--- src/rtl/id_ex_stage_if.sv ---
// ---------------------------------------------------------------------------
// id_ex_stage_if
// Bundles every signal between decode, the ID/EX register, the execute stage
// and the two write-back bypass buses.
//   master : the surrounding pipeline (decode, bypass sources, execute stage)
//   slave  : the ID/EX stage itself
// Groups:
//   in_*   decoded instruction offered by decode, with in_valid/in_ready
//   flush  kills the held entry and any same-cycle transfer
//   exm_*  EX/MEM bypass (value is final, including load data)
//   wb_*   MEM/WB bypass
//   out_*, alu_*  registered operands/controls for execute, out_valid/out_ready
// ---------------------------------------------------------------------------
interface id_ex_stage_if #(
   parameter int XLEN = 32,
   parameter int RA_W = 5
);
   logic            in_valid;
   logic            in_ready;
   logic [XLEN-1:0] in_pc;
   logic [RA_W-1:0] in_rs1;
   logic [RA_W-1:0] in_rs2;
   logic            in_rs1_used;
   logic            in_rs2_used;
   logic [XLEN-1:0] in_rs1_val;
   logic [XLEN-1:0] in_rs2_val;
   logic [XLEN-1:0] in_imm;
   logic            in_a_sel_pc;
   logic            in_b_sel_imm;
   logic [3:0]      in_alu_op;
   logic [RA_W-1:0] in_rd;
   logic            in_reg_write;
   logic            in_mem_read;
   logic            in_mem_write;
   logic            flush;
   logic            exm_wen;
   logic [RA_W-1:0] exm_rd;
   logic [XLEN-1:0] exm_val;
   logic            wb_wen;
   logic [RA_W-1:0] wb_rd;
   logic [XLEN-1:0] wb_val;
   logic            out_valid;
   logic            out_ready;
   logic [XLEN-1:0] alu_a;
   logic [XLEN-1:0] alu_b;
   logic [3:0]      alu_op;
   logic [XLEN-1:0] out_store_data;
   logic [XLEN-1:0] out_pc;
   logic [RA_W-1:0] out_rd;
   logic            out_reg_write;
   logic            out_mem_read;
   logic            out_mem_write;

   modport master (
      output in_valid, in_pc, in_rs1, in_rs2, in_rs1_used, in_rs2_used,
             in_rs1_val, in_rs2_val, in_imm, in_a_sel_pc, in_b_sel_imm,
             in_alu_op, in_rd, in_reg_write, in_mem_read, in_mem_write,
             flush, exm_wen, exm_rd, exm_val, wb_wen, wb_rd, wb_val, out_ready,
      input  in_ready, out_valid, alu_a, alu_b, alu_op, out_store_data,
             out_pc, out_rd, out_reg_write, out_mem_read, out_mem_write
   );

   modport slave (
      input  in_valid, in_pc, in_rs1, in_rs2, in_rs1_used, in_rs2_used,
             in_rs1_val, in_rs2_val, in_imm, in_a_sel_pc, in_b_sel_imm,
             in_alu_op, in_rd, in_reg_write, in_mem_read, in_mem_write,
             flush, exm_wen, exm_rd, exm_val, wb_wen, wb_rd, wb_val, out_ready,
      output in_ready, out_valid, alu_a, alu_b, alu_op, out_store_data,
             out_pc, out_rd, out_reg_write, out_mem_read, out_mem_write
   );
endinterface

--- src/rtl/id_ex_stage.sv ---
// ---------------------------------------------------------------------------
// id_ex_stage
// Single-entry ID/EX pipeline register feeding the execute-stage ALU.
// Resolves rs1/rs2 forwarding from the EX/MEM and MEM/WB buses, stalls decode
// for one cycle on a load-use dependency, and keeps refreshing held operands
// from the bypass buses while execute back-pressures.
// Ports:
//   clk  - clock, all state changes on posedge
//   rst  - synchronous active-high reset, clears every output register
//   bus  - id_ex_stage_if.slave: decode input, flush, bypasses, ALU output
// ---------------------------------------------------------------------------
module id_ex_stage #(
   parameter int XLEN = 32,
   parameter int RA_W = 5
) (
   input logic           clk,
   input logic           rst,
   id_ex_stage_if.slave  bus
);
   logic            valid_reg;
   logic [XLEN-1:0] alu_a_reg;
   logic [XLEN-1:0] alu_b_reg;
   logic [XLEN-1:0] store_data_reg;
   logic [XLEN-1:0] pc_reg;
   logic [3:0]      alu_op_reg;
   logic [RA_W-1:0] rd_reg;
   logic [RA_W-1:0] rs1_reg;
   logic [RA_W-1:0] rs2_reg;
   logic            a_sel_pc_reg;
   logic            b_sel_imm_reg;
   logic            reg_write_reg;
   logic            mem_read_reg;
   logic            mem_write_reg;

   // Incoming sources: [0]=rs1, [1]=rs2
   logic [RA_W-1:0] src_idx [2];
   logic [XLEN-1:0] src_val [2];
   logic [XLEN-1:0] fwd_val [2];

   // Held operands that can be refreshed: [0]=alu_a, [1]=alu_b, [2]=store data
   logic [RA_W-1:0] held_idx    [3];
   logic [XLEN-1:0] held_val    [3];
   logic            held_en     [3];
   logic [XLEN-1:0] refresh_next[3];

   logic lu;
   logic acc;

   assign src_idx[0] = bus.in_rs1;
   assign src_idx[1] = bus.in_rs2;
   assign src_val[0] = bus.in_rs1_val;
   assign src_val[1] = bus.in_rs2_val;

   genvar gi;
   generate
      for (gi = 0; gi < 2; gi++) begin : g_fwd
         // x0 always reads as zero; EX/MEM is younger than MEM/WB so it wins.
         assign fwd_val[gi] =
            (src_idx[gi] == '0)                              ? '0          :
            (bus.exm_wen && (bus.exm_rd == src_idx[gi]))    ? bus.exm_val :
            (bus.wb_wen  && (bus.wb_rd  == src_idx[gi]))    ? bus.wb_val  :
                                                              src_val[gi];
      end
   endgenerate

   assign held_idx[0] = rs1_reg;
   assign held_idx[1] = rs2_reg;
   assign held_idx[2] = rs2_reg;
   assign held_val[0] = alu_a_reg;
   assign held_val[1] = alu_b_reg;
   assign held_val[2] = store_data_reg;
   assign held_en[0]  = !a_sel_pc_reg;   // PC operand never refreshed
   assign held_en[1]  = !b_sel_imm_reg;  // immediate operand never refreshed
   assign held_en[2]  = 1'b1;            // store data always tracks rs2

   generate
      for (gi = 0; gi < 3; gi++) begin : g_refresh
         // While stalled, a producer that completes late still reaches the ALU.
         assign refresh_next[gi] =
            (!held_en[gi] || (held_idx[gi] == '0))            ? held_val[gi] :
            (bus.exm_wen && (bus.exm_rd == held_idx[gi]))    ? bus.exm_val  :
            (bus.wb_wen  && (bus.wb_rd  == held_idx[gi]))    ? bus.wb_val   :
                                                               held_val[gi];
      end
   endgenerate

   // A held load's data is not on any bypass yet, so its consumer must wait
   // until the load has moved into EX/MEM.
   assign lu = valid_reg && mem_read_reg && (rd_reg != '0) &&
               ((bus.in_rs1_used && (bus.in_rs1 == rd_reg)) ||
                (bus.in_rs2_used && (bus.in_rs2 == rd_reg)));

   assign bus.in_ready = bus.flush || ((!valid_reg || bus.out_ready) && !lu);
   assign acc          = bus.in_valid && bus.in_ready && !bus.flush;

   always_ff @(posedge clk) begin
      if (rst) begin
         valid_reg      <= 1'b0;
         alu_a_reg      <= '0;
         alu_b_reg      <= '0;
         store_data_reg <= '0;
         pc_reg         <= '0;
         alu_op_reg     <= 4'b0000;
         rd_reg         <= '0;
         rs1_reg        <= '0;
         rs2_reg        <= '0;
         a_sel_pc_reg   <= 1'b0;
         b_sel_imm_reg  <= 1'b0;
         reg_write_reg  <= 1'b0;
         mem_read_reg   <= 1'b0;
         mem_write_reg  <= 1'b0;
      end else if (bus.flush) begin
         valid_reg     <= 1'b0;
         reg_write_reg <= 1'b0;
         mem_read_reg  <= 1'b0;
         mem_write_reg <= 1'b0;
      end else if (acc) begin
         valid_reg      <= 1'b1;
         alu_a_reg      <= bus.in_a_sel_pc  ? bus.in_pc  : fwd_val[0];
         alu_b_reg      <= bus.in_b_sel_imm ? bus.in_imm : fwd_val[1];
         store_data_reg <= fwd_val[1];
         pc_reg         <= bus.in_pc;
         alu_op_reg     <= bus.in_alu_op;
         rd_reg         <= bus.in_rd;
         rs1_reg        <= bus.in_rs1;
         rs2_reg        <= bus.in_rs2;
         a_sel_pc_reg   <= bus.in_a_sel_pc;
         b_sel_imm_reg  <= bus.in_b_sel_imm;
         reg_write_reg  <= bus.in_reg_write;
         mem_read_reg   <= bus.in_mem_read;
         mem_write_reg  <= bus.in_mem_write;
      end else if (valid_reg && !bus.out_ready) begin
         alu_a_reg      <= refresh_next[0];
         alu_b_reg      <= refresh_next[1];
         store_data_reg <= refresh_next[2];
      end else if (valid_reg) begin
         // Consumed with nothing behind it: bubble, data fields keep values.
         valid_reg     <= 1'b0;
         reg_write_reg <= 1'b0;
         mem_read_reg  <= 1'b0;
         mem_write_reg <= 1'b0;
      end
   end

   assign bus.out_valid      = valid_reg;
   assign bus.alu_a          = alu_a_reg;
   assign bus.alu_b          = alu_b_reg;
   assign bus.alu_op         = alu_op_reg;
   assign bus.out_store_data = store_data_reg;
   assign bus.out_pc         = pc_reg;
   assign bus.out_rd         = rd_reg;
   assign bus.out_reg_write  = reg_write_reg & valid_reg;
   assign bus.out_mem_read   = mem_read_reg  & valid_reg;
   assign bus.out_mem_write  = mem_write_reg & valid_reg;
endmodule

--- src/flat_wrapper.sv ---
// flat-port wrapper written by rule: the top's interface ports become plain ports
module id_ex_stage_flat 
#(
   parameter int XLEN = 32,
   parameter int RA_W = 5
)
  (clk, rst, bus_in_valid, bus_in_pc, bus_in_rs1, bus_in_rs2, bus_in_rs1_used, bus_in_rs2_used, bus_in_rs1_val, bus_in_rs2_val, bus_in_imm, bus_in_a_sel_pc, bus_in_b_sel_imm, bus_in_alu_op, bus_in_rd, bus_in_reg_write, bus_in_mem_read, bus_in_mem_write, bus_flush, bus_exm_wen, bus_exm_rd, bus_exm_val, bus_wb_wen, bus_wb_rd, bus_wb_val, bus_out_ready, bus_in_ready, bus_out_valid, bus_alu_a, bus_alu_b, bus_alu_op, bus_out_store_data, bus_out_pc, bus_out_rd, bus_out_reg_write, bus_out_mem_read, bus_out_mem_write);
  id_ex_stage_if #(.XLEN(XLEN), .RA_W(RA_W)) bus_i ();
  input logic clk;
  input logic rst;
  input wire logic [$bits(bus_i.in_valid)-1:0] bus_in_valid;
  input wire logic [$bits(bus_i.in_pc)-1:0] bus_in_pc;
  input wire logic [$bits(bus_i.in_rs1)-1:0] bus_in_rs1;
  input wire logic [$bits(bus_i.in_rs2)-1:0] bus_in_rs2;
  input wire logic [$bits(bus_i.in_rs1_used)-1:0] bus_in_rs1_used;
  input wire logic [$bits(bus_i.in_rs2_used)-1:0] bus_in_rs2_used;
  input wire logic [$bits(bus_i.in_rs1_val)-1:0] bus_in_rs1_val;
  input wire logic [$bits(bus_i.in_rs2_val)-1:0] bus_in_rs2_val;
  input wire logic [$bits(bus_i.in_imm)-1:0] bus_in_imm;
  input wire logic [$bits(bus_i.in_a_sel_pc)-1:0] bus_in_a_sel_pc;
  input wire logic [$bits(bus_i.in_b_sel_imm)-1:0] bus_in_b_sel_imm;
  input wire logic [$bits(bus_i.in_alu_op)-1:0] bus_in_alu_op;
  input wire logic [$bits(bus_i.in_rd)-1:0] bus_in_rd;
  input wire logic [$bits(bus_i.in_reg_write)-1:0] bus_in_reg_write;
  input wire logic [$bits(bus_i.in_mem_read)-1:0] bus_in_mem_read;
  input wire logic [$bits(bus_i.in_mem_write)-1:0] bus_in_mem_write;
  input wire logic [$bits(bus_i.flush)-1:0] bus_flush;
  input wire logic [$bits(bus_i.exm_wen)-1:0] bus_exm_wen;
  input wire logic [$bits(bus_i.exm_rd)-1:0] bus_exm_rd;
  input wire logic [$bits(bus_i.exm_val)-1:0] bus_exm_val;
  input wire logic [$bits(bus_i.wb_wen)-1:0] bus_wb_wen;
  input wire logic [$bits(bus_i.wb_rd)-1:0] bus_wb_rd;
  input wire logic [$bits(bus_i.wb_val)-1:0] bus_wb_val;
  input wire logic [$bits(bus_i.out_ready)-1:0] bus_out_ready;
  output wire logic [$bits(bus_i.in_ready)-1:0] bus_in_ready;
  output wire logic [$bits(bus_i.out_valid)-1:0] bus_out_valid;
  output wire logic [$bits(bus_i.alu_a)-1:0] bus_alu_a;
  output wire logic [$bits(bus_i.alu_b)-1:0] bus_alu_b;
  output wire logic [$bits(bus_i.alu_op)-1:0] bus_alu_op;
  output wire logic [$bits(bus_i.out_store_data)-1:0] bus_out_store_data;
  output wire logic [$bits(bus_i.out_pc)-1:0] bus_out_pc;
  output wire logic [$bits(bus_i.out_rd)-1:0] bus_out_rd;
  output wire logic [$bits(bus_i.out_reg_write)-1:0] bus_out_reg_write;
  output wire logic [$bits(bus_i.out_mem_read)-1:0] bus_out_mem_read;
  output wire logic [$bits(bus_i.out_mem_write)-1:0] bus_out_mem_write;
  assign bus_i.in_valid = bus_in_valid;
  assign bus_i.in_pc = bus_in_pc;
  assign bus_i.in_rs1 = bus_in_rs1;
  assign bus_i.in_rs2 = bus_in_rs2;
  assign bus_i.in_rs1_used = bus_in_rs1_used;
  assign bus_i.in_rs2_used = bus_in_rs2_used;
  assign bus_i.in_rs1_val = bus_in_rs1_val;
  assign bus_i.in_rs2_val = bus_in_rs2_val;
  assign bus_i.in_imm = bus_in_imm;
  assign bus_i.in_a_sel_pc = bus_in_a_sel_pc;
  assign bus_i.in_b_sel_imm = bus_in_b_sel_imm;
  assign bus_i.in_alu_op = bus_in_alu_op;
  assign bus_i.in_rd = bus_in_rd;
  assign bus_i.in_reg_write = bus_in_reg_write;
  assign bus_i.in_mem_read = bus_in_mem_read;
  assign bus_i.in_mem_write = bus_in_mem_write;
  assign bus_i.flush = bus_flush;
  assign bus_i.exm_wen = bus_exm_wen;
  assign bus_i.exm_rd = bus_exm_rd;
  assign bus_i.exm_val = bus_exm_val;
  assign bus_i.wb_wen = bus_wb_wen;
  assign bus_i.wb_rd = bus_wb_rd;
  assign bus_i.wb_val = bus_wb_val;
  assign bus_i.out_ready = bus_out_ready;
  assign bus_in_ready = bus_i.in_ready;
  assign bus_out_valid = bus_i.out_valid;
  assign bus_alu_a = bus_i.alu_a;
  assign bus_alu_b = bus_i.alu_b;
  assign bus_alu_op = bus_i.alu_op;
  assign bus_out_store_data = bus_i.out_store_data;
  assign bus_out_pc = bus_i.out_pc;
  assign bus_out_rd = bus_i.out_rd;
  assign bus_out_reg_write = bus_i.out_reg_write;
  assign bus_out_mem_read = bus_i.out_mem_read;
  assign bus_out_mem_write = bus_i.out_mem_write;
  id_ex_stage #(.XLEN(XLEN), .RA_W(RA_W)) u_core (.clk(clk), .rst(rst), .bus(bus_i));
endmodule
--- config.mk ---
export PLATFORM = ihp-sg13g2
export DESIGN_NAME = id_ex_stage_flat
export DESIGN_NICKNAME = d
export VERILOG_FILES = /design/src/rtl/id_ex_stage_if.sv /design/src/rtl/id_ex_stage.sv /design/src/flat_wrapper.sv
export SDC_FILE = /design/constraint.sdc
export NUM_CORES = 1
export LEC_CHECK = 0
export BUFFER_PORTS_ARGS = -buffer_cell sg13g2_buf_2
export CORE_MARGIN = 30
export CORE_UTILIZATION = 23
export DETAILED_ROUTE_END_ITERATION = 12
export HOLD_SLACK_MARGIN = 0.03
export SLEW_MARGIN = 20
export SYNTH_ARGS = -nofsm -noshare
export SYNTH_HDL_FRONTEND = slang
export SYNTH_SLANG_ARGS = --single-unit
--- constraint.sdc ---
create_clock -name clk -period 3.3 [get_ports clk]
set_input_delay 0.165 -clock clk [delete_from_list [all_inputs] [get_ports clk]]
set_output_delay 0.165 -clock clk [all_outputs]
set_load 0.02 [all_outputs]
==> impl_metrics.ini, run 1 <==
[sta]
fin_ws_ns = 1.06
tns_ns = 0
min_period_ns = 2.24
rsz0062_at_grt = no
slew_viol_final = 0
holdWs_ns = 0.0762
fmax_mhz = 446
finalSetupViolations = 0
finalHoldViolCount = 0
worstMarginPinSlew_ns = 0.747
finClkSkew_ns = 0.00863
relSlewSlack = 0.702
timing.final.crit_share = 0.680
drv_fanout = 1

[placed_design]
dpl.hpwl_um = 62700
placed_area_mm2 = 0.0236
numPortBuffers = 376
gp_congestion = 0.630
place_ws_ns = 1.02
dp_cells = 1776

[yosys]
synth-main-ff-cell = dfrbpq_1
syn-mean-instance-area_um2 = 16.1
netlist_instances = 1226
ys_warn_count = 1
syn-cell-area_mm2 = 0.0197
ys_seq_elements = 153
ys_seq_area_frac = 0.380
ys_types = 36

[detailed_routing]
vias_per_cell = 5.94
wl_metal2_um = 25900
vias = 11098
drt-pass1-iter-count = 4
drcViolationCount = 0
wl_metal4_um = 1530
routedWlPerCell_um = 39.3
drtIter0Drc = 601
route.metal3.wl_um = 45900
wirelength_um = 73500
ant_nets = 0

[power_and_ir_drop]
p_sw_frac = 0.200
p_int_mw = 5.08
leakage_nw = 3850
clkPwrFrac = 0.469
comb_power_share = 0.111
power_density_mw_per_mm2 = 240
pwr-share-seq = 0.419
p_switching_mw = 1.27
ir_drop_mv = 6.08
p_total_mw = 6.36

[global_route]
grt_use_total = 0.0746
grt_pass1_vias = 12080
grt.overflow.total = 0
antenna_found_initial = 1
grt_start_max_net_pins = 17
grt_pass1_wl_um = 101000

[critical_path]
cp_slowest_cell = buf_1
critPathLaunchType = flop
path_max_fanout = 8
slowest_delay_ns = 0.25
crit_buf_inv = 5
path_cells = xor2_1 -> nor4_2 -> a22oi_1 -> o21ai_1 -> buf_1 -> buf_1 -> buf_1 -> buf_1 -> buf_1 -> nand2_1 -> a21oi_1
end_kind = flop
critical_path.top_delay_family = buffers and inverters
cp_common_cell = buf_1
worstSetupPathType = reg -> reg
worstPathRequired_ns = 3.47
critPathArrivalTime_ns = 2.41

[final_layout]
nNetsFinal = 2097
post-route-util = 0.311
diodes = 0
multiInputGateArea_mm2 = 0.0103
final_cell_mix = 383 x buf_2, 172 x nand2_1, 153 x dfrbpq_1, 153 x tiehi, 142 x a21oi_1
regArea_mm2 = 0.00750
synthToLayoutAreaGrowth_pct = 34.0
layout_commonest_cell = buf_2
fin_cells = 1867
final_layout_size_suffix_gt1_frac = 0.283
fin_area_mm2 = 0.0265
fillers = 5568

[floorplan]
nWellTaps = 0
die_area_mm2 = 0.125
die_h_um = 353
rows = 77
fp.dieW_um = 353
num_io_pins = 377
initial_utilization = 0.232
core_mm2 = 0.0851

[clocking]
post_cts_resized = 0
cts_tree = done
cts_buffers = 49
h-tree-depth = 5
cts.sinks = 153
cts_buffer_depth = 3
clkTransAtPathRegs_ns = 0.02
cts_root_buffer = buf_16
cts_setup_buffers = 0
clkLatencyLatePin_ns = 0.30

[hold_path]
hp-class = in -> reg

[job]
drv_cap = 0

[outcome]
violations = fanout limit
status = finished with violations
## power groups by stage
stage                     combinational (mW)  sequential, mW  clock (mW)
after floorplan                        0.345            2.72           0
after global placement                 0.657            2.68           0
after detailed placement               0.666            2.68           0
after CTS                              0.695            2.67        2.99
after global routing                   0.763            2.67        3.08
final                                  0.707            2.67        2.98
## synthesized netlist by cell type, types with 13 or more instances
cell type    n  area share
nand2b_1    37       0.017
buf_4       22       0.016
dfrbpq_1   153        0.38
o21ai_1     86       0.040
nand3_1     13      0.0060
a221oi_1    47       0.035
buf_8       29       0.035
nand2_1    172       0.063
xor2_1      40       0.029
nand2_2     30       0.017
nor2_1      17      0.0062
a21oi_1    142       0.065
a21o_1      23       0.015
mux2_2      56       0.057
buf_2       37       0.017
inv_1       52       0.014
mux2_1     100       0.092
a22oi_1     82       0.045
buf_1       27      0.0099
## metal layers
layer / global-route usage / vias up / part of all wire
Metal3: 0.169 / 301 / 0.62
Metal4: 0.000736 / 9 / 0.021
Metal5: 0.000270 / - / 0.0013
Metal2: 0.122 / 5198 / 0.35
Metal1: - / 5590 / -
## tightest hold or removal path, stage by stage
cell and delay, ns:
buf_2 0.06, a22oi_1 0.07, nor3_1 0.04
## final timing paths
| check | startpoint | to | slack [ns] | cells past startpoint |
|---|---|---|---|---|
| worst max register to register | u_core.bus.out_rd[1]$_SDFFE_PP0P_ | u_core.bus.out_pc[4]$_SDFFE_PP0P_ | 1.06 | 11 |
| worst min register to register | u_core.bus.out_pc[31]$_SDFFE_PP0P_ | u_core.bus.out_pc[31]$_SDFFE_PP0P_ | 0.29 | 2 |
| worst min-delay path | bus_in_mem_write | u_core.mem_write_reg$_SDFFE_PP0P_ | 0.08 | 3 |
| worst max-delay path | u_core.bus.out_rd[1]$_SDFFE_PP0P_ | u_core.bus.out_pc[4]$_SDFFE_PP0P_ | 1.06 | 11 |
## kinds of logic (layout without fill, tap and decap cells)
kind of cell	count (synthesis)	in the layout	share of synthesized area
flip-flops	153	153	0.380
buffers and inverters	170	659	0.0990
other	1	153	0.000368
multiplexers	156	156	0.149
XOR/XNOR	50	50	0.0368
AO/OA/AOI/OAI	380	380	0.199
AND/OR/NAND/NOR	316	316	0.137
## final cells by class
cell class / count / area share
multi-input combinational: 902 / 0.389
sequential: 153 / 0.283
timing repair buffer: 551 / 0.190
clock buffer: 49 / 0.0840
tie: 153 / 0.0420
inverter: 52 / 0.0107
clock inverter: 7 / 0.00144
## timing repair
item                                    in CTS  in global routing
hold buffers                                35                  0
endpoints found under the setup margin       0                  0
endpoints found under the hold margin       38                  0
No activity file was read; power rests on OpenSTA's default activity.
==> run 2: changes to the inputs <==
Clock period 3.3 ns to 2.3 ns, I/O delays scaled along.
==> run 2 against run 1 <==
  * Cell count is 3.2% higher
  * Clock skew is 0.0017 ns lower
  * Worst hold slack lost 0.0081 ns
  * Worst setup slack got worse by 0.79 ns
  * Global-route usage rose by 0.26 points
  * The run still ends with fanout limit unresolved
  * Largest power group unchanged
==> impl_metrics.ini, run 2 (same netlist as run 1, synthesis figures left out) <==
[critical_path]
critPathLaunchType = input port
worstSetupPathType = in -> reg
cp-startpoint = bus_in_rs2[4]
critPathArrivalTime_ns = 2.17
rr_startpoint = u_core.bus.out_rd[1]$_SDFFE_PP0P_
path_max_fanout = 8
worstPathRequired_ns = 2.44
end_kind = flop

[clocking]
clkLatencyLatePin_ns = 0.30
cts_root_buffer = buf_16
clkTransAtPathRegs_ns = 0.02
h-tree-depth = 5
cts_setup_buffers = 0
cts.sinks = 153
cts_tree = done
cts_buffers = 49
postCtsHoldBufs = 77
post_cts_resized = 0
cts_buffer_depth = 3

[power_and_ir_drop]
p_total_mw = 9.18
p_int_mw = 7.34
pwr-share-seq = 0.417
clkPwrFrac = 0.466
p_switching_mw = 1.84
ir_drop_mv = 10.7
power_density_mw_per_mm2 = 335
comb_power_share = 0.117
p_sw_frac = 0.200
leakage_nw = 3800

[floorplan]
fp.dieW_um = 353
nWellTaps = 0
initial_utilization = 0.232
core_mm2 = 0.0851
rows = 77
die_h_um = 353
num_io_pins = 377
die_area_mm2 = 0.125

[sta]
finClkSkew_ns = 0.00698
relSlewSlack = 0.828
slew_viol_final = 0
holdWs_ns = 0.0681
tns_ns = 0
rsz0062_at_grt = no
finalSetupViolations = 0
fmax_mhz = 493
finalHoldViolCount = 0
worstMarginPinSlew_ns = 0.431
min_period_ns = 2.03
timing.final.crit_share = 0.882
drv_fanout = 1

[outcome]
violations = fanout limit
status = finished with violations

[detailed_routing]
wirelength_um = 75700
vias = 11502
drcViolationCount = 0
drtIter0Drc = 748
ant_nets = 0
vias_per_cell = 5.97
routedWlPerCell_um = 39.3
drt-pass1-iter-count = 5

[final_layout]
final_cell_mix = 400 x buf_2, 172 x nand2_1, 153 x dfrbpq_1, 153 x tiehi, 142 x a21oi_1
diodes = 0
layout_commonest_cell = buf_2
nNetsFinal = 2156
synthToLayoutAreaGrowth_pct = 38.6
final_layout_size_suffix_gt1_frac = 0.287
post-route-util = 0.322
fillers = 5562

[hold_path]
hp-class = in -> reg
min_from = bus_in_imm[22]

[placed_design]
dpl.hpwl_um = 63300
gp_congestion = 0.631
numPortBuffers = 376

[global_route]
grt.overflow.total = 0
grt_pass1_vias = 12226
grt_pass1_wl_um = 105000
antenna_found_initial = 1
grt_start_max_net_pins = 17
grt_use_total = 0.0772

[job]
drv_cap = 0
==> run 2: changes by cell type in the layout (fill, tap and decap cells not counted), sizes merged <==
cell / delta
buf: +17
dlygate4sd3: +42
==> run 2: layout make-up <==
| class | count | area, µm² | share of cell area |
|---|---|---|---|
| clock buffer | 49 | 2220 | 0.0812 |
| multi-input combinational | 902 | 10300 | 0.376 |
| timing repair buffer | 610 | 5940 | 0.217 |
| clock inverter | 7 | 38.1 | 0.00139 |
| tie | 153 | 1110 | 0.0406 |
| inverter | 52 | 283 | 0.0103 |
| sequential | 153 | 7500 | 0.274 |
==> run 2: path summary, 6_finish.rpt <==
path | endpoint | slack [ns] | depth (start not counted)
max | u_core.bus.out_store_data[26]$_SDFFE_PP0P_ | 0.27 | 10
max reg2reg | u_core.mem_read_reg$_SDFFE_PP0P_ | 0.32 | 10
min reg2reg | u_core.bus.alu_op[3]$_SDFFE_PP0P_ | 0.30 | 2
min | u_core.bus.alu_b[22]$_SDFFE_PP0P_ | 0.07 | 3
==> run 2: power by group through the flow <==
stage | Clock, mW | Sequential (mW) | Combinational [mW]
final | 4.28 | 3.83 | 1.08
after global routing | 4.43 | 3.84 | 1.16
after CTS | 4.30 | 3.83 | 1.06
after detailed placement | 0 | 3.85 | 0.970
after global placement | 0 | 3.85 | 0.953
after floorplan | 0 | 3.90 | 0.495
==> run 2: layer usage <==
layer	vias to the layer above	routed length [µm]	global-route usage
Metal1	5728	-	-
Metal2	5380	27700	0.134
Metal3	378	45700	0.169
Metal4	16	1910	0.000402
Metal5	-	335	0.000864
==> run 2: worst max-delay path, stage by stage <==
cell           delay (ns)
dlygate4sd3_1        0.37
buf_2                0.12
xor2_1               0.13
nor4_2               0.20
and3_1               0.45
buf_1                0.28
a21oi_1              0.12
o21ai_1              0.07
nand3_1              0.14
a221oi_1             0.18
==> run 2: metrics by stage <==
stage | cell area, µm² | cells | setup WS (ns)
6_report | 27400 | 1926 | 0.272
2_1_floorplan | 20800 | 1378 | 0.925
5_1_grt | 27400 | 1926 | 0.119
3_3_place_gp | 23900 | 1793 | 0.432
4_1_cts | 27400 | 1926 | 0.332
3_5_place_dp | 23900 | 1793 | 0.373
==> run 3: changes to the inputs <==
Settings changed: CORE_UTILIZATION 23 to 37, PLACE_DENSITY from default to 0.57, RECOVER_POWER from default to 25.
==> run 3 against run 2 <==
  * The run still ends with fanout limit unresolved
  * Clock power down 28%
  * Global-route usage up 3.1 points
  * Worst setup slack worse by 0.14 ns
  * Largest power group is now registers
==> impl_metrics.ini, run 3 (same netlist as run 1, synthesis figures left out) <==
[outcome]
status = finished with violations
violations = fanout limit

[final_layout]
final_layout_size_suffix_gt1_frac = 0.240
fillers = 3100
nNetsFinal = 2226
fin_area_mm2 = 0.0277
layout_commonest_cell = buf_2
synthToLayoutAreaGrowth_pct = 40.2
diodes = 0
final_cell_mix = 321 x buf_2, 203 x buf_1, 172 x nand2_1

[detailed_routing]
drt-pass1-iter-count = 4
vias = 11583
drtIter0Drc = 731
vias_per_cell = 5.80
ant_nets = 0
wirelength_um = 71400
routedWlPerCell_um = 35.8
drcViolationCount = 0

[global_route]
antenna_found_initial = 0
grt_start_max_net_pins = 17
grt_use_total = 0.108
grt_pass1_vias = 12204
grt_pass1_wl_um = 101000
grt.overflow.total = 0

[floorplan]
nWellTaps = 0
core_mm2 = 0.0531
initial_utilization = 0.372
die_area_mm2 = 0.0847
num_io_pins = 377
fp.dieW_um = 291
rows = 61
die_h_um = 291

[critical_path]
worstSetupPathType = in -> reg
crit_buf_inv = 5
end_kind = flop
critPathArrivalTime_ns = 2.40
worstPathRequired_ns = 2.54
path_max_fanout = 7
cp-startpoint = bus_in_rs2[1]
slowest_delay_ns = 0.41
rr_startpoint = u_core.bus.out_rd[4]$_SDFFE_PP0P_
path_cells = dlygate4sd3_1 -> buf_2 -> xor2_1 -> nor4_1 -> and3_2 -> buf_1 -> buf_4 -> a21oi_1 -> a221oi_1 -> a21oi_1 -> dlygate4sd3_1 -> o21ai_1
critPathLaunchType = input port
critical_path.top_delay_family = buffers and inverters
cp_slowest_cell = dlygate4sd3_1

[hold_path]
hp-class = in -> reg
min_from = bus_in_rs1_val[6]

[sta]
slew_viol_final = 0
min_period_ns = 2.17
fmax_mhz = 462
worstMarginPinSlew_ns = 0.869
holdWs_ns = 0.0588
drv_fanout = 1
rsz0062_at_grt = no
tns_ns = 0
finClkSkew_ns = 0.00776
finalSetupViolations = 0
relSlewSlack = 0.653
timing.final.crit_share = 0.942
finalHoldViolCount = 0

[clocking]
clkLatencyLatePin_ns = 0.38
clkTransAtPathRegs_ns = 0.03
cts_buffer_depth = 3
cts_root_buffer = buf_8
cts_buffers = 49
cts_tree = done
cts.sinks = 153
h-tree-depth = 5

[power_and_ir_drop]
p_switching_mw = 1.65
power_density_mw_per_mm2 = 290
leakage_nw = 1770
p_total_mw = 8.01
ir_drop_mv = 10.1
p_int_mw = 6.37
pwr-share-seq = 0.476
clkPwrFrac = 0.385
p_sw_frac = 0.205
comb_power_share = 0.139

[placed_design]
gp_congestion = 0.623
placed_area_mm2 = 0.0239
numPortBuffers = 376
dpl.hpwl_um = 57500

[job]
drv_cap = 0
-- run 3: worst paths after layout --
check,to,slack (ns),cells past startpoint
hold reg to reg,u_core.bus.out_pc[17]$_SDFFE_PP0P_,0.29,2
setup / recovery,u_core.bus.alu_b[18]$_SDFFE_PP0P_,0.13,12
hold / removal,u_core.bus.alu_a[6]$_SDFFE_PP0P_,0.06,5
setup reg to reg,u_core.bus.out_store_data[22]$_SDFFE_PP0P_,0.23,10
-- run 3: worst min-delay path, stage by stage --
cell      delay (ns)
buf_2           0.06
nand2b_1        0.04
a22oi_1         0.06
a22oi_1         0.07
o21ai_1         0.06
-- run 3: final cells by class --
cell class                 instances  area, µm²  share of cell area
timing repair buffer             680       6960               0.251
inverter                          52        283              0.0102
tie                              153       1110              0.0401
multi-input combinational        902      10300               0.372
clock inverter                     7       38.1             0.00138
clock buffer                      49       1500              0.0543
sequential                       153       7500               0.271
-- run 3: what timing repair did --
action                                 CTS  global route
hold buffers                           144             0
setup endpoints to repair                0            11
resized for setup                        0             1
endpoints found under the hold margin  138             0
setup buffers                            0             3
-- run 3: power groups by stage --
stage          clock network [mW]  registers, mW  logic, mW
5_1_grt                      3.25           3.82       1.20
4_1_cts                      3.12           3.82       1.11
2_1_floorplan                   0           3.90      0.495
3_3_place_gp                    0           3.84      0.951
6_report                     3.09           3.82       1.11
3_5_place_dp                    0           3.85      0.955
-- run 3: metrics by stage --
step | utilization | instances | setup slack (ns)
final | 0.521 | 1996 | 0.133
after global routing | 0.521 | 1996 | 0.0490
after CTS | 0.523 | 1993 | 0.0271
after detailed placement | 0.450 | 1793 | 0.373
after global placement | 0.450 | 1793 | 0.387
after floorplan | - | 1378 | 0.925
-- run 3: layer usage --
metal	wire length [µm]	global-route usage
Metal5	36	0
Metal2	34000	0.242
Metal4	2190	0.00126
Metal3	35100	0.193
